This design was run with modified .lib files in place of the original ASAP7 PDK's. Gate delays, capacitances and power were changed (see the excerpt below), so these are not the results of the original ASAP7. The PDK's .lef, .gds and wire RC files are unchanged.

## config.mk

```make
export PLATFORM = asap7
export DESIGN_NAME = clt_gauss
export DESIGN_NICKNAME = d
export VERILOG_FILES = /design/src/rtl/clt_gauss.sv
export SDC_FILE = /design/constraint.sdc
export NUM_CORES = 1
export LEC_CHECK = 0
export BC_NLDM_LIB_FILES = /design/modified/asap7sc7p5t_AO_RVT_FF_nldm_211120.lib /design/modified/asap7sc7p5t_INVBUF_RVT_FF_nldm_220122.lib /design/modified/asap7sc7p5t_OA_RVT_FF_nldm_211120.lib /design/modified/asap7sc7p5t_SIMPLE_RVT_FF_nldm_211120.lib /design/modified/asap7sc7p5t_SEQ_RVT_FF_nldm_220123.lib
export BUFFER_PORTS_ARGS = -buffer_cell BUFx2_ASAP7_75t_R
export CAP_MARGIN = 20
export CORE_MARGIN = 1
export CORE_UTILIZATION = 45
export CORNER = BC
export CTS_CLUSTER_DIAMETER = 40
export DETAILED_ROUTE_END_ITERATION = 8
export PLACE_DENSITY = 0.65
export SLEW_MARGIN = 15
export SYNTH_ARGS = -nofsm -noshare
export SYNTH_HDL_FRONTEND = slang
export SYNTH_SLANG_ARGS = --single-unit
```

## constraint.sdc

```tcl
# times in ps, capacitances in fF
create_clock -name clk -period 2360 [get_ports clk]
set_input_delay 354 -clock clk [delete_from_list [all_inputs] [get_ports clk]]
set_output_delay 354 -clock clk [all_outputs]
set_load 2 [all_outputs]
```

## src/rtl/clt_gauss.sv

```systemverilog
// Central-limit Gaussian approximator: sums NSUM uniform words, removes the mean,
// and buffers the result in a 2-entry first-word-fall-through FIFO.
module clt_gauss #(
  parameter int W    = 32,
  parameter int NSUM = 12
) (
  input  logic           clk,
  input  logic           rst,
  input  logic [W-1:0]   rnd,
  input  logic           rnd_vld,
  output logic           rnd_rdy,
  output logic [W+3:0]   gauss,
  output logic           gauss_vld,
  input  logic           gauss_rdy,
  output logic [31:0]    samples
);
  localparam int CW = $clog2(NSUM);
  localparam logic [CW-1:0] LAST   = CW'(NSUM - 1);
  localparam logic [W+3:0]  NS     = (W+4)'(NSUM);
  localparam logic [W+3:0]  OFFSET = NS << (W - 1);

  logic [W+3:0]  acc, sum, sample, fifo0, fifo1;
  logic [CW-1:0] cnt;
  logic [1:0]    occ;
  logic          last, in_xfer, out_xfer, push;

  assign last      = (cnt == LAST);
  // Only the final word of a group can stall; partial sums never need FIFO room.
  assign rnd_rdy   = !rst && !(last && occ == 2'd2);
  assign in_xfer   = rnd_vld && rnd_rdy;
  assign push      = in_xfer && last;
  assign gauss_vld = (occ != 2'd0);
  assign gauss     = fifo0;
  assign out_xfer  = gauss_vld && gauss_rdy;
  assign sum       = acc + {4'b0, rnd};
  assign sample    = sum - OFFSET;

  always_ff @(posedge clk or posedge rst) begin
    if (rst) begin
      acc <= '0;
      cnt <= '0;
    end else if (in_xfer) begin
      if (last) begin
        acc <= '0;
        cnt <= '0;
      end else begin
        acc <= sum;
        cnt <= cnt + CW'(1);
      end
    end
  end

  always_ff @(posedge clk or posedge rst) begin
    if (rst) begin
      fifo0   <= '0;
      fifo1   <= '0;
      occ     <= 2'd0;
      samples <= '0;
    end else begin
      if (out_xfer) samples <= samples + 32'd1;
      case ({push, out_xfer})
        2'b10: begin
          if (occ == 2'd0) fifo0 <= sample;
          else             fifo1 <= sample;
          occ <= occ + 2'd1;
        end
        2'b01: begin
          fifo0 <= fifo1;
          occ   <= occ - 2'd1;
        end
        // Push and pop together only happen at occupancy 1: new sample replaces head.
        2'b11: fifo0 <= sample;
        default: ;
      endcase
    end
  end
endmodule

```

## asap7_excerpts/config.mk

```make
# Some lines of asap7/config.mk
# The design's config.mk overrides what is set with ?=.
export DONT_USE_CELLS          = *x1p*_ASAP7* *xp*_ASAP7*
export DONT_USE_CELLS          += SDF* ICG*
export MIN_ROUTING_LAYER       ?= M2
export MIN_CLK_ROUTING_LAYER   ?= M4
export MAX_ROUTING_LAYER       ?= M7
```

## asap7_excerpts/tech.lef

```lef
# Some lines of asap7/lef/asap7_tech_1x_201209.lef
LAYER M2
  TYPE ROUTING ;
  DIRECTION HORIZONTAL ;
  WIDTH 0.018 ;
  PITCH 0.045 0.036 ;
END M2
LAYER M3
  TYPE ROUTING ;
  DIRECTION VERTICAL ;
  PITCH 0.036 ;
  WIDTH 0.018 ;
END M3
LAYER M4
  TYPE ROUTING ;
  DIRECTION HORIZONTAL ;
  PITCH 0.048 ;
  WIDTH 0.024 ;
END M4
LAYER M5
  TYPE ROUTING ;
  DIRECTION VERTICAL ;
  PITCH 0.048 ;
  WIDTH 0.024 ;
END M5
LAYER M6
  TYPE ROUTING ;
  DIRECTION HORIZONTAL ;
  PITCH 0.064 ;
  WIDTH 0.032 ;
END M6
LAYER M7
  TYPE ROUTING ;
  DIRECTION VERTICAL ;
  PITCH 0.064 ;
  WIDTH 0.032 ;
  TYPE ROUTING ;
  DIRECTION VERTICAL ;
END M7
# Some lines of asap7/lef/asap7sc7p5t_28_R_1x_220121a.lef
SITE asap7sc7p5t
  CLASS CORE ;
  SIZE 0.054 BY 0.270 ;
END asap7sc7p5t
```

## asap7_excerpts/setRC.tcl

```tcl
# Some lines of asap7/setRC.tcl
# kohm/um and fF/um, for estimates until the routed wires are extracted.
set_layer_rc -layer M2 -resistance 4.62311E-02 -capacitance 1.84542E-01
set_layer_rc -layer M3 -resistance 3.63251E-02 -capacitance 1.53955E-01
set_layer_rc -layer M4 -resistance 2.03083E-02 -capacitance 1.89434E-01
set_layer_rc -layer M5 -resistance 1.93005E-02 -capacitance 1.71593E-01
set_layer_rc -layer M6 -resistance 1.18619E-02 -capacitance 1.76146E-01
set_layer_rc -layer M7 -resistance 1.25311E-02 -capacitance 1.47030E-01
set_wire_rc -signal -resistance 3.23151E-02 -capacitance 1.73323E-01
set_wire_rc -clock -resistance 5.13971E-02 -capacitance 1.44549E-01
```

## asap7_excerpts/modified/cells.lib

```liberty
/* Modified .lib (not the original ASAP7 values) */
/* Excerpt of the modified library that the flow read. Cells: for some kinds of gate, the type with
   the most instances after synthesis of run 1. It also covers part of the worst setup path after
   layout of run 1. Some of that path's arcs have their delay table, with only the index points near
   the path's slews and loads. The other tables are samples, cut to their first index points. All
   files have the units and conditions of the first. Other cells, attributes and tables are omitted.
   */
/* /design/modified/asap7sc7p5t_AO_RVT_FF_nldm_211120.lib (modified) */
library (asap7sc7p5t_AO_RVT_FF_nldm_211120) {
  delay_model : table_lookup;
  capacitive_load_unit (1,ff);
  leakage_power_unit : "1pW";
  time_unit : "1ps";
  voltage_unit : "1V";
  nom_voltage : 0.77;
  lu_table_template (delay_template_7x7_x1) {
    variable_1 : input_net_transition;
    variable_2 : total_output_net_capacitance;
  }
  cell (AO21x1_ASAP7_75t_R) {
    area : 0.08748;
    leakage_power () {
      value : 59.871;
    }
    pin (Y) {
      direction : output;
      function : "(A1 * A2) + (B)";
      timing () {
        related_pin : "A1";
        timing_sense : positive_unate;
        timing_type : combinational;
        cell_rise (delay_template_7x7_x1) {
          index_1 ("5, 10");
          index_2 ("0.72, 1.44");
          values ( \
            "18.5813, 22.0092", \
            "19.9044, 23.3378" \
          );
        }
      }
    }
    pin (A1) {
      direction : input;
      capacitance : 0.77501;
    }
    pin (A2) {
      direction : input;
      capacitance : 0.792716;
    }
    pin (B) {
      direction : input;
      capacitance : 0.793079;
    }
  }
}
/* /design/modified/asap7sc7p5t_INVBUF_RVT_FF_nldm_220122.lib (modified) */
library (asap7sc7p5t_INVBUF_RVT_FF_nldm_211120) {
  lu_table_template (delay_template_7x7_x1) {
    variable_1 : input_net_transition;
    variable_2 : total_output_net_capacitance;
  }
  cell (BUFx2_ASAP7_75t_R) {
    area : 0.0729;
    leakage_power () {
      value : 62.6246;
    }
    pin (Y) {
      direction : output;
      function : "A";
      timing () {
        related_pin : "A";
        timing_sense : positive_unate;
        timing_type : combinational;
        cell_fall (delay_template_7x7_x1) {
          index_1 ("20, 40");
          index_2 ("1.44, 2.88");
          values ( \
            "23.0614, 25.8818", \
            "29.0996, 32.0844" \
          );
        }
      }
    }
    pin (A) {
      direction : input;
      capacitance : 0.69245;
    }
  }
  cell (INVx1_ASAP7_75t_R) {
    area : 0.04374;
    leakage_power () {
      value : 24.136;
    }
    pin (Y) {
      direction : output;
      function : "!A";
      timing () {
        related_pin : "A";
        timing_sense : negative_unate;
        timing_type : combinational;
        cell_rise (delay_template_7x7_x1) {
          index_1 ("40, 80, 160");
          index_2 ("0.72, 1.44");
          values ( \
            "15.8682, 21.0791", \
            "21.328, 28.4826", \
            "29.2809, 38.7783" \
          );
        }
      }
    }
    pin (A) {
      direction : input;
      capacitance : 0.827296;
    }
  }
}
/* /design/modified/asap7sc7p5t_OA_RVT_FF_nldm_211120.lib (modified) */
library (asap7sc7p5t_OA_RVT_FF_nldm_211120) {
  lu_table_template (delay_template_7x7_x1) {
    variable_1 : input_net_transition;
    variable_2 : total_output_net_capacitance;
  }
  cell (OAI22x1_ASAP7_75t_R) {
    area : 0.1458;
    leakage_power () {
      value : 63.6413;
    }
    pin (Y) {
      direction : output;
      function : "(!A1 * !A2) + (!B1 * !B2)";
      timing () {
        related_pin : "A1";
        timing_sense : negative_unate;
        timing_type : combinational;
        cell_rise (delay_template_7x7_x1) {
          index_1 ("5, 10");
          index_2 ("0.72, 1.44");
          values ( \
            "10.0098, 12.6845", \
            "11.4881, 14.1549" \
          );
        }
      }
    }
    pin (A1) {
      direction : input;
      capacitance : 1.12578;
    }
    pin (A2) {
      direction : input;
      capacitance : 1.25508;
    }
    pin (B1) {
      direction : input;
      capacitance : 1.03813;
    }
    pin (B2) {
      direction : input;
      capacitance : 1.1743;
    }
  }
}
/* /design/modified/asap7sc7p5t_SIMPLE_RVT_FF_nldm_211120.lib (modified) */
library (asap7sc7p5t_SIMPLE_RVT_FF_nldm_250407) {
  lu_table_template (delay_template_7x7) {
    variable_1 : input_net_transition;
    variable_2 : total_output_net_capacitance;
  }
  power_lut_template (power_template_7x7) {
    variable_1 : input_transition_time;
    variable_2 : total_output_net_capacitance;
  }
  cell (AND2x2_ASAP7_75t_R) {
    area : 0.08748;
    cell_leakage_power : 57.5754;
    leakage_power () {
      value : 57.5754;
    }
    pin (Y) {
      direction : output;
      function : "(A * B)";
      internal_power () {
        related_pin : "B";
        rise_power (power_template_7x7) {
          index_1 ("5, 10");
          index_2 ("1.44, 2.88, 5.76");
          values ( \
            "0.76804, 0.793688, 0.818374", \
            "0.756427, 0.778845, 0.806029" \
          );
        }
      }
    }
    pin (A) {
      direction : input;
      capacitance : 0.458077;
    }
    pin (B) {
      direction : input;
      capacitance : 0.467379;
    }
  }
  cell (AND3x1_ASAP7_75t_R) {
    area : 0.08748;
    pin (Y) {
      direction : output;
      function : "(A * B * C)";
      timing () {
        related_pin : "C";
        timing_sense : positive_unate;
        timing_type : combinational;
        cell_rise (delay_template_7x7) {
          index_1 ("160, 320");
          index_2 ("1.44, 2.88, 5.76");
          values ( \
            "47.3444, 54.917, 68.1225", \
            "54.8815, 63.1103, 76.939" \
          );
        }
      }
    }
    pin (A) {
      direction : input;
      capacitance : 0.529191;
    }
    pin (B) {
      direction : input;
      capacitance : 0.496082;
    }
    pin (C) {
      direction : input;
      capacitance : 0.522788;
    }
  }
  cell (AND4x1_ASAP7_75t_R) {
    area : 0.10206;
    pin (Y) {
      direction : output;
      function : "(A * B * C * D)";
      timing () {
        related_pin : "B";
        timing_sense : positive_unate;
        timing_type : combinational;
        cell_rise (delay_template_7x7) {
          index_1 ("20, 40");
          index_2 ("5.76, 11.52, 23.04, 46.08");
          values ( \
            "62.1247, 86.687, 134.618, 230.053", \
            "67.584, 92.2365, 140.216, 235.589" \
          );
        }
      }
    }
    pin (A) {
      direction : input;
      capacitance : 0.532648;
    }
    pin (B) {
      direction : input;
      capacitance : 0.497226;
    }
    pin (C) {
      direction : input;
      capacitance : 0.49581;
    }
    pin (D) {
      direction : input;
      capacitance : 0.510345;
    }
  }
  cell (MAJx2_ASAP7_75t_R) {
    area : 0.13122;
    cell_leakage_power : 76.7821;
    leakage_power () {
      value : 76.7821;
    }
    pin (Y) {
      direction : output;
      function : "(A * B) + (A * C) + (B * C)";
      timing () {
        related_pin : "A";
        timing_sense : positive_unate;
        timing_type : combinational;
        cell_rise (delay_template_7x7) {
          index_1 ("5, 10");
          index_2 ("1.44, 2.88, 5.76");
          values ( \
            "20.095, 23.2039, 28.5224", \
            "21.8414, 24.9456, 30.2512" \
          );
        }
      }
    }
    pin (A) {
      direction : input;
      capacitance : 0.646887;
    }
    pin (B) {
      direction : input;
      capacitance : 1.22569;
    }
    pin (C) {
      direction : input;
      capacitance : 1.05552;
    }
  }
  cell (NAND2x1_ASAP7_75t_R) {
    area : 0.08748;
    cell_leakage_power : 64.9903;
    leakage_power () {
      value : 64.9903;
    }
    pin (Y) {
      direction : output;
      function : "(!A) + (!B)";
      timing () {
        related_pin : "A";
        timing_sense : negative_unate;
        timing_type : combinational;
        cell_rise (delay_template_7x7) {
          index_1 ("5, 10, 20");
          index_2 ("0.72, 1.44");
          values ( \
            "12.7181, 16.0018", \
            "15.4061, 18.7094", \
            "20.1627, 24.0931" \
          );
        }
      }
    }
    pin (A) {
      direction : input;
      capacitance : 0.992662;
    }
    pin (B) {
      direction : input;
      capacitance : 0.994106;
    }
  }
  cell (NOR2x1_ASAP7_75t_R) {
    area : 0.08748;
    cell_leakage_power : 34.8634;
    leakage_power () {
      value : 34.8634;
    }
    pin (Y) {
      direction : output;
      function : "(!A * !B)";
      timing () {
        related_pin : "B";
        timing_sense : negative_unate;
        timing_type : combinational;
        cell_fall (delay_template_7x7) {
          index_1 ("10, 20, 40");
          index_2 ("2.88, 5.76");
          values ( \
            "12.8308, 19.7675", \
            "15.9225, 22.9615", \
            "20.4075, 29.1252" \
          );
        }
      }
    }
    pin (A) {
      direction : input;
      capacitance : 1.30733;
    }
    pin (B) {
      direction : input;
      capacitance : 1.32503;
    }
  }
  cell (OR2x2_ASAP7_75t_R) {
    area : 0.08748;
    cell_leakage_power : 77.9633;
    leakage_power () {
      value : 77.9633;
    }
    pin (Y) {
      direction : output;
      function : "(A) + (B)";
      timing () {
        related_pin : "A";
        timing_sense : positive_unate;
        timing_type : combinational;
        cell_rise (delay_template_7x7) {
          index_1 ("5, 10, 20");
          index_2 ("1.44, 2.88, 5.76");
          values ( \
            "14.1409, 16.4726, 20.5832", \
            "15.686, 18.0117, 22.1299", \
            "18.598, 20.9237, 25.031" \
          );
        }
      }
    }
    pin (A) {
      direction : input;
      capacitance : 0.671719;
    }
    pin (B) {
      direction : input;
      capacitance : 0.669289;
    }
  }
  cell (TIEHIx1_ASAP7_75t_R) {
    area : 0.04374;
    cell_leakage_power : 0.596744;
    leakage_power () {
      value : 0.596744;
    }
    pin (H) {
      direction : output;
      function : "1";
    }
  }
  cell (XNOR2x2_ASAP7_75t_R) {
    area : 0.16038;
    cell_leakage_power : 77.1825;
    leakage_power () {
      value : 77.1825;
    }
    pin (Y) {
      direction : output;
      function : "(A * B) + (!A * !B)";
      timing () {
        related_pin : "A";
        timing_sense : non_unate;
        timing_type : combinational;
        cell_rise (delay_template_7x7) {
          index_1 ("5, 10, 20");
          index_2 ("1.44, 2.88");
          values ( \
            "23.8456, 26.4531", \
            "25.1743, 27.788", \
            "27.4998, 30.1102" \
          );
        }
      }
      internal_power () {
        related_pin : "B";
        rise_power (power_template_7x7) {
          index_1 ("5, 10, 20");
          index_2 ("1.44, 2.88");
          values ( \
            "1.06345, 1.08023", \
            "1.05329, 1.06906", \
            "1.04713, 1.06322" \
          );
        }
      }
    }
    pin (A) {
      direction : input;
      capacitance : 1.24458;
    }
    pin (B) {
      direction : input;
      capacitance : 1.16649;
    }
  }
}
/* /design/modified/asap7sc7p5t_SEQ_RVT_FF_nldm_220123.lib (modified) */
library (asap7sc7p5t_SEQ_RVT_FF_nldm_220123) {
  lu_table_template (delay_template_7x7) {
    variable_1 : input_net_transition;
    variable_2 : total_output_net_capacitance;
  }
  power_lut_template (passive_power_template_7x1) {
    variable_1 : input_transition_time;
  }
  cell (DFFASRHQNx1_ASAP7_75t_R) {
    area : 0.37908;
    leakage_power () {
      value : 173.511;
    }
    pin (QN) {
      direction : output;
      function : "IQN";
      timing () {
        related_pin : "CLK";
        timing_sense : non_unate;
        timing_type : rising_edge;
        cell_fall (delay_template_7x7) {
          index_1 ("10, 20");
          index_2 ("2.88, 5.76");
          values ( \
            "78.2371, 93.8383", \
            "82.7805, 98.3826" \
          );
        }
      }
    }
    pin (CLK) {
      direction : input;
      capacitance : 0.488057;
      internal_power () {
        when : "(!D * !RESETN * !SETN * !QN)";
        rise_power (passive_power_template_7x1) {
          index_1 ("5, 10");
          values ( \
            "0.525165, 0.517566" \
          );
        }
      }
    }
    pin (D) {
      direction : input;
      capacitance : 0.604726;
    }
    pin (RESETN) {
      direction : input;
      capacitance : 0.778822;
    }
    pin (SETN) {
      direction : input;
      capacitance : 1.12953;
    }
    ff (IQN,IQNN) {
      clear : "!SETN";
      clocked_on : "CLK";
      next_state : "!D";
      preset : "!RESETN";
    }
  }
}
```

The following results are with the modified .lib, not the original.
== Cells and area after synthesis of run 1, for the excerpt's cell types ==
Cells by type
  DFFASRHQNx1: count 146, area of all instances 55.346 um^2
  INVx1: count 127, area of all instances 5.555 um^2
  XNOR2x2: count 84, area of all instances 13.472 um^2
  AND2x2: count 78, area of all instances 6.823 um^2
  AO21x1: count 64, area of all instances 5.599 um^2
  OAI22x1: count 32, area of all instances 4.666 um^2
  NAND2x1: count 32, area of all instances 2.799 um^2
  OR2x2: count 30, area of all instances 2.624 um^2
  BUFx2: count 30, area of all instances 2.187 um^2
  NOR2x1: count 27, area of all instances 2.362 um^2
  AND3x1: count 24, area of all instances 2.100 um^2
  MAJx2: count 14, area of all instances 1.837 um^2
  AND4x1: count 3, area of all instances 0.306 um^2
  TIEHIx1: count 1, area of all instances 0.044 um^2
  types not in the excerpt (28): count 231, area of all instances 28.402 um^2
  total: count 923, area of all instances 134.121 um^2

== Worst setup path after layout of run 1, arc by arc ==
Extracted parasitics: loads include the wires, and delays are computed at the effective capacitance, not at the whole load.
Launch
  kind: register to output
  launch clock arrival: 88.8 ps
Arc by arc
  DFFASRHQNx1: pins CLK -> QN, edge in and out rise -> fall, wire delay to the input 0.0 ps, input slew 16.3 ps, output load 4.97 fF, arc delay 92.1 ps, output arrival 180.9 ps
  INVx1: pins A -> Y, edge in and out fall -> rise, wire delay to the input 0.5 ps, input slew 62.8 ps, output load 1.13 fF, arc delay 22.6 ps, output arrival 204.0 ps
  AND4x1: pins B -> Y, edge in and out rise -> rise, wire delay to the input 0.0 ps, input slew 27.3 ps, output load 20.03 fF, arc delay 122.4 ps, output arrival 326.4 ps
  AND3x1: pins C -> Y, edge in and out rise -> rise, wire delay to the input 0.7 ps, input slew 203.7 ps, output load 1.97 fF, arc delay 52.1 ps, output arrival 379.2 ps
  NOR2x1: pins B -> Y, edge in and out rise -> fall, wire delay to the input 0.3 ps, input slew 30.4 ps, output load 3.54 fF, arc delay 20.0 ps, output arrival 399.5 ps
  BUFx2: pins A -> Y, edge in and out fall -> fall, wire delay to the input 0.3 ps, input slew 25.4 ps, output load 2.15 fF, arc delay 26.0 ps, output arrival 425.8 ps
At the end point
  arrival: 426.1 ps
  data required time: 2006.0 ps
  slack: 1579.9 ps

The following results are with the modified .lib, not the original.
==> flow_summary.json, run 1 <==
{
  "postCtsSetupRepairBufs": 0,
  "synthAdderAreaFrac_pct": 1.52,
  "grt_use_total_pct": 9.37,
  "drt_wl_total_um": 2810,
  "htreeDepth": 4,
  "ctsHoldBuffers": 0,
  "worstSkewPairLatency_ps": 90,
  "synth_comb_area_leader": "compound AO/OA/AOI/OAI gates",
  "grt_overflow": 0,
  "ys_ff_latch": 146,
  "dp_worst_setup_slack_ps": 1529,
  "crit_slowest_cell": "AND4x1",
  "place_area_um2": 150,
  "power_frac_comb_pct": 47.6,
  "final_cell_mix": "146 x DFFASRHQNx1, 146 x TIEHIx1, 126 x INVx1",
  "final_cells": 1303,
  "cts-root-buf": "BUFx4",
  "cp.required_ps": 2006,
  "worst-setup-path-type": "reg -> out",
  "tightestPinTransition_ps": 247,
  "syn_inst": 923,
  "ios": 106,
  "post_drt_wl_per_cell_um": 2.15,
  "wl_m2_um": 1120,
  "yosysUniqueCellTypes": 42,
  "cts-resized-gates": 0,
  "drc": 0,
  "fin_setup_tns_ps": 0,
  "finalHoldViolations": 0,
  "grt_pass1_vias": 8472,
  "finalClockSkew_ps": 8.26,
  "grt_pass1_wl_um": 4410,
  "peakVddDrop_v": 0.00104,
  "fmax_ghz": 1.28,
  "hold_slack_ps": 62.1,
  "clk_pin_slew_ps": 18,
  "drt_iter0_markers": 278,
  "crit_chain": "INVx1, AND4x1, AND3x1, NOR2x1, BUFx2",
  "cp-startpoint": "cnt[0]$_DFFE_PP0P_",
  "startpoint_type": "flop",
  "dieArea_um2": 371,
  "clock_sinks": 146,
  "drtAntennaViolNets": 0,
  "synth_area_per_cell_um2": 0.145,
  "min_from": "gauss[19]$_DFFE_PP0P_",
  "rsz0062_at_grt": "false",
  "yosysSeqAreaShare_pct": 41.3,
  "synth_ff_type": "DFFASRHQNx1",
  "worstPathArrival_ps": 426,
  "cpPeakStageDelay_ps": 122,
  "firstDrtPassIters": 4,
  "yosysTopAreaCellShare_pct": 41.3,
  "switching_power_uw": 239,
  "grt_start_max_net_pins": 93,
  "routed-wl-m4_um": 245,
  "p_sw_share_pct": 35.7,
  "critPathMaxFanout": 19,
  "viasPerCell": 7.24,
  "outcome": "completed",
  "p_clk_share_pct": 13.9,
  "ys_top_cells_by_area": "DFFASRHQNx1 41%, XNOR2x2 10%, AND2x2 5.1%",
  "core_um2": 293,
  "intPower_uw": 431,
  "nNetsFinal": 1201,
  "syn2layout_area_growth_pct": 15.8,
  "portBuffers": 105,
  "synth-compound-area-share_pct": 23.5,
  "cts_buffers": 17,
  "routed-wl-m3_um": 1380,
  "end_kind": "output port",
  "fin_crit_ps": 780,
  "cts_buffer_depth": 2,
  "std_cell_rows": 63,
  "synth-simple-area-share_pct": 16.2,
  "drive_above_1_share_pct": 35.3,
  "maxCapViolations": 0,
  "reg2reg_from": "cnt[0]$_DFFE_PP0P_",
  "design_area_um2": 155,
  "fin_ws_ps": 1580,
  "max_slew_margin_pct": 22.8,
  "finalSetupViolCount": 0,
  "yosysWarnings": 1,
  "gp_congestion": 0.555,
  "num_vias": 9436,
  "synth_top_area_cell": "DFFASRHQNx1",
  "slew_violations": 0,
  "syn-cell-area_um2": 134,
  "die_h_um": 19.3,
  "synthXorXnorAreaFrac_pct": 11.5,
  "seq_power_share_pct": 38.4,
  "synth_async_sr_flop_share_pct": 100,
  "min_period_over_period_pct": 33.1,
  "die_w_um": 19.3,
  "leakage_uw": 0.0589,
  "hp-class": "reg -> reg",
  "cts_tree": "built",
  "power.density_nw_per_um2": 4310,
  "initial_core_util_pct": 45.8,
  "hpwl_um": 2060,
  "dp.cells": 1271,
  "diodes": 0
}
power groups by stage:
stage / Combinational, uW / Sequential, uW / Clock (uW)
floorplan: 275 / 259 / 0
global placement: 318 / 261 / 0
detailed placement: 319 / 261 / 0
CTS: 319 / 257 / 94.8
global route: 333 / 260 / 97.5
finish: 319 / 257 / 93.4
Yosys cell counts (24+ instances only):
library cell and count:
XNOR2x2 84, NAND2x1 32, DFFASRHQNx1 146, OAI22x1 32
OR2x2 30, OA211x2 31, BUFx2 30, NOR2x1 27
AO21x1 64, AOI21x1 33, AO221x1 26, INVx1 127
AND2x2 78, AND3x1 24, OAI21x1 27, OR3x1 25
path summary, 6_finish.rpt:
kind / end / slack [ps] / cells past startpoint
setup reg to reg: gauss[16]$_DFFE_PP0P_ / 1607 / 9
hold / removal: gauss[19]$_DFFE_PP0P_ / 62 / 1
setup / recovery: rnd_rdy / 1580 / 5
hold reg to reg: gauss[19]$_DFFE_PP0P_ / 62 / 1
max in group asynchronous: samples[11]$_DFFE_PP0P_ / 1929 / 3
min in group asynchronous: acc[0]$_DFFE_PP0P_ / 280 / 2
sequential cells by signal, summed over array words and instances (netlist names):
| name | cells |
|---|---|
| fifo1 | 36 |
| samples | 32 |
| cnt | 4 |
| gauss | 36 |
| occ | 2 |
| acc | 36 |
worst max-delay path, delay by kind of cell (launching register included):
kind / cells / cell delay (ps)
and+or+nand+nor: 3 / 195
DFF: 1 / 92
buffers and inverters: 2 / 49
cell type report:
class                      count  area (um^2)
multi-input combinational    615         70.7
clock inverter                12         1.05
clock buffer                  20         4.24
timing repair buffer         109         8.06
tie                          146         6.39
fill                        1565          138
inverter                     129         5.76
sequential                   146         55.3
tap                          126         3.67
cell families (layout without fill, tap and decap cells):
kind of cell / after synthesis / count (layout)
AO/OA/AOI/OAI: 264 / 264
buffers and inverters: 161 / 270
XOR/XNOR: 96 / 96
other: 1 / 146
AND/OR/NAND/NOR: 240 / 240
adder cells (fa/ha/maj): 15 / 15
flip-flops: 146 / 146
through the flow:
step / power (uW) / util (%)
after floorplan: 535 / -
after global placement: 579 / 51.2
after detailed placement: 580 / 51.2
after CTS: 672 / 53.0
after global routing: 690 / 53.0
final: 670 / 53.0
routing by layer:
| metal | vias to the layer above | part of all wire (%) | track usage [%] |
|---|---|---|---|
| M1 | 3490 | - | - |
| M2 | 5357 | 40 | 22.6 |
| M3 | 523 | 49 | 18.9 |
| M4 | 66 | 8.7 | 2.42 |
| M5 | 0 | 2.1 | 2.01 |
| M6 | 0 | 0 | 0 |
| M7 | - | 0 | 0 |
Power figures use the tool's default switching activity.
==> inputs of run 2 (changes only) <==
Clock period 2360 ps to 768 ps, I/O delays scaled along.
The following results are with the modified .lib, not the original.
==> run 2 against run 1 <==
Utilization is 0.36 points higher. Sequential cell count stayed put. Clock skew is 4.7 ps higher. Critical path type is now reg -> reg. Critical endpoint is now gauss[32]$_DFFE_PP0P_. Largest power group unchanged.
==> flow_summary.json, run 2 (synthesis gave the netlist of run 1 again) <==
{
  "outcome": "completed",
  "grt_use_total_pct": 9.25,
  "fin_setup_tns_ps": 0,
  "cts_buffer_depth": 2,
  "syn2layout_area_growth_pct": 16.5,
  "ff2ff_path_depth": 11,
  "post_drt_wl_per_cell_um": 2.13,
  "p_clk_share_pct": 14.0,
  "drc": 0,
  "hp-class": "in -> async",
  "grt_overflow": 0,
  "cts-root-buf": "BUFx4",
  "diodes": 0,
  "core_um2": 293,
  "crit_slowest_cell": "DFFASRHQNx1",
  "nFillCells": 1578,
  "cp.required_ps": 833,
  "hold_slack_ps": 53.0,
  "cts-resized-gates": 0,
  "clk_pin_slew_ps": 18,
  "peakVddDrop_v": 0.00337,
  "drt_iter0_markers": 228,
  "drive_above_1_share_pct": 35.6,
  "finalClockSkew_ps": 13.0,
  "intPower_uw": 1320,
  "drt_wl_total_um": 2780,
  "grt_pass1_wl_um": 4380,
  "seq_area_um2": 55.3,
  "worstPathArrival_ps": 666,
  "postCtsSetupRepairBufs": 0,
  "grtUsagem2_pct": 22.2,
  "p_sw_share_pct": 36.1,
  "design_area_um2": 156,
  "fmax_ghz": 1.66,
  "nNetsFinal": 1205,
  "maxCapViolations": 0,
  "drtAntennaViolNets": 0,
  "m4_usage_pct": 2.62,
  "max_slew_margin_pct": 25.3,
  "die_w_um": 19.3,
  "die_h_um": 19.3,
  "firstDrtPassIters": 4,
  "top_usage_layer": "M2",
  "routed-wl-m4_um": 253,
  "worstSkewPairLatency_ps": 94,
  "reg2reg_from": "cnt[0]$_DFFE_PP0P_",
  "clock_sinks": 146,
  "num_vias": 9343,
  "power.density_nw_per_um2": 13200,
  "dieArea_um2": 371,
  "grt_pass1_vias": 8562,
  "gp_congestion": 0.556,
  "cpPeakStageDelay_ps": 91,
  "r2r_end": "gauss[32]$_DFFE_PP0P_",
  "worst-setup-path-type": "reg -> reg",
  "std_cell_rows": 63,
  "m3_usage_pct": 18.6,
  "ctsHoldBuffers": 0,
  "leakage_uw": 0.0591,
  "startpoint_type": "flop",
  "switching_power_uw": 743,
  "end_kind": "flop",
  "dp_worst_setup_slack_ps": 167,
  "place_area_um2": 150,
  "cts_buffers": 17,
  "cpMostUsedCell": "BUFx3",
  "ios": 106,
  "finalHoldViolations": 0,
  "tightestPinTransition_ps": 239,
  "multiInputGateArea_um2": 70.7,
  "finalSetupViolCount": 0,
  "seq_power_share_pct": 38.4,
  "hpwl_um": 2080,
  "portBuffers": 105,
  "final_cell_mix": "146 x DFFASRHQNx1, 146 x TIEHIx1, 126 x INVx1",
  "crit_chain": "INVx1, AND4x1, BUFx3, AND3x1, NOR2x1, AND2x4, NAND2x2, BUFx3, AND2x2, OA211x2, AO21x1",
  "total_power_uw": 2060,
  "rsz0062_at_grt": "false",
  "cts_tree": "built",
  "htreeDepth": 4,
  "fin_ws_ps": 166,
  "routed-wl-m3_um": 1360,
  "fin_crit_ps": 602,
  "r2r_slack_ps": 166,
  "power_frac_comb_pct": 47.6,
  "critPathMaxFanout": 44,
  "grt_start_max_net_pins": 80,
  "viasPerCell": 7.15,
  "slew_violations": 0,
  "initial_core_util_pct": 45.8,
  "wl_m2_um": 1100,
  "min_period_over_period_pct": 78.3
}
==> run 2: layout make-up <==
| type | count | area share, % |
|---|---|---|
| multi-input cells | 615 | 45.3 |
| flip-flops and latches | 146 | 35.4 |
| repair buffers | 113 | 5.35 |
| tie cells | 146 | 4.09 |
| inverters | 129 | 3.68 |
| clock buffers | 20 | 2.58 |
| well taps | 126 | 2.35 |
| clock inverters | 12 | 1.29 |
==> run 2: per-layer routing <==
layer	part of all wire [%]	up-vias
M6	0	0
M7	0	-
M4	9.1	66
M2	40	5295
M1	-	3498
M3	49	484
M5	2.2	0
==> run 2: per-stage QoR <==
stage,cells,utilization (%)
finish,1307,53.3
global route,1307,53.3
CTS,1307,53.3
detailed placement,1275,51.3
global placement,1275,51.3
floorplan,1068,-
==> run 2: how the worst max path moves through the flow <==
| stage | slack, ps | cells after the start | end | startpoint |
|---|---|---|---|---|
| 4_1_cts | 162 | 11 | gauss[32]$_DFFE_PP0P_ | cnt[0]$_DFFE_PP0P_ |
| 6_report | 166 | 11 | gauss[32]$_DFFE_PP0P_ | cnt[0]$_DFFE_PP0P_ |
| 5_1_grt | 143 | 11 | gauss[32]$_DFFE_PP0P_ | cnt[0]$_DFFE_PP0P_ |
| 2_1_floorplan | 232 | 6 | acc[30]$_DFFE_PP0P_ | rst |
| 3_5_place_dp | 167 | 11 | occ[1]$_DFFE_PP0P_ | cnt[0]$_DFFE_PP0P_ |
| 3_3_place_gp | 178 | 11 | occ[1]$_DFFE_PP0P_ | cnt[0]$_DFFE_PP0P_ |
==> run 2: critical path, delay by kind of cell (launching register included) <==
kind / cells / cell delay (ps)
AOI/OAI and AO/OA: 2 / 55
buffers and inverters: 3 / 119
DFF: 1 / 91
and+or+nand+nor: 6 / 306
==> run 2: power groups by stage <==
stage | clock (uW) | combinational, uW | sequential [uW]
final | 288 | 981 | 791
after global routing | 299 | 1020 | 798
after CTS | 290 | 983 | 792
after detailed placement | 0 | 981 | 804
after global placement | 0 | 976 | 804
after floorplan | 0 | 846 | 792
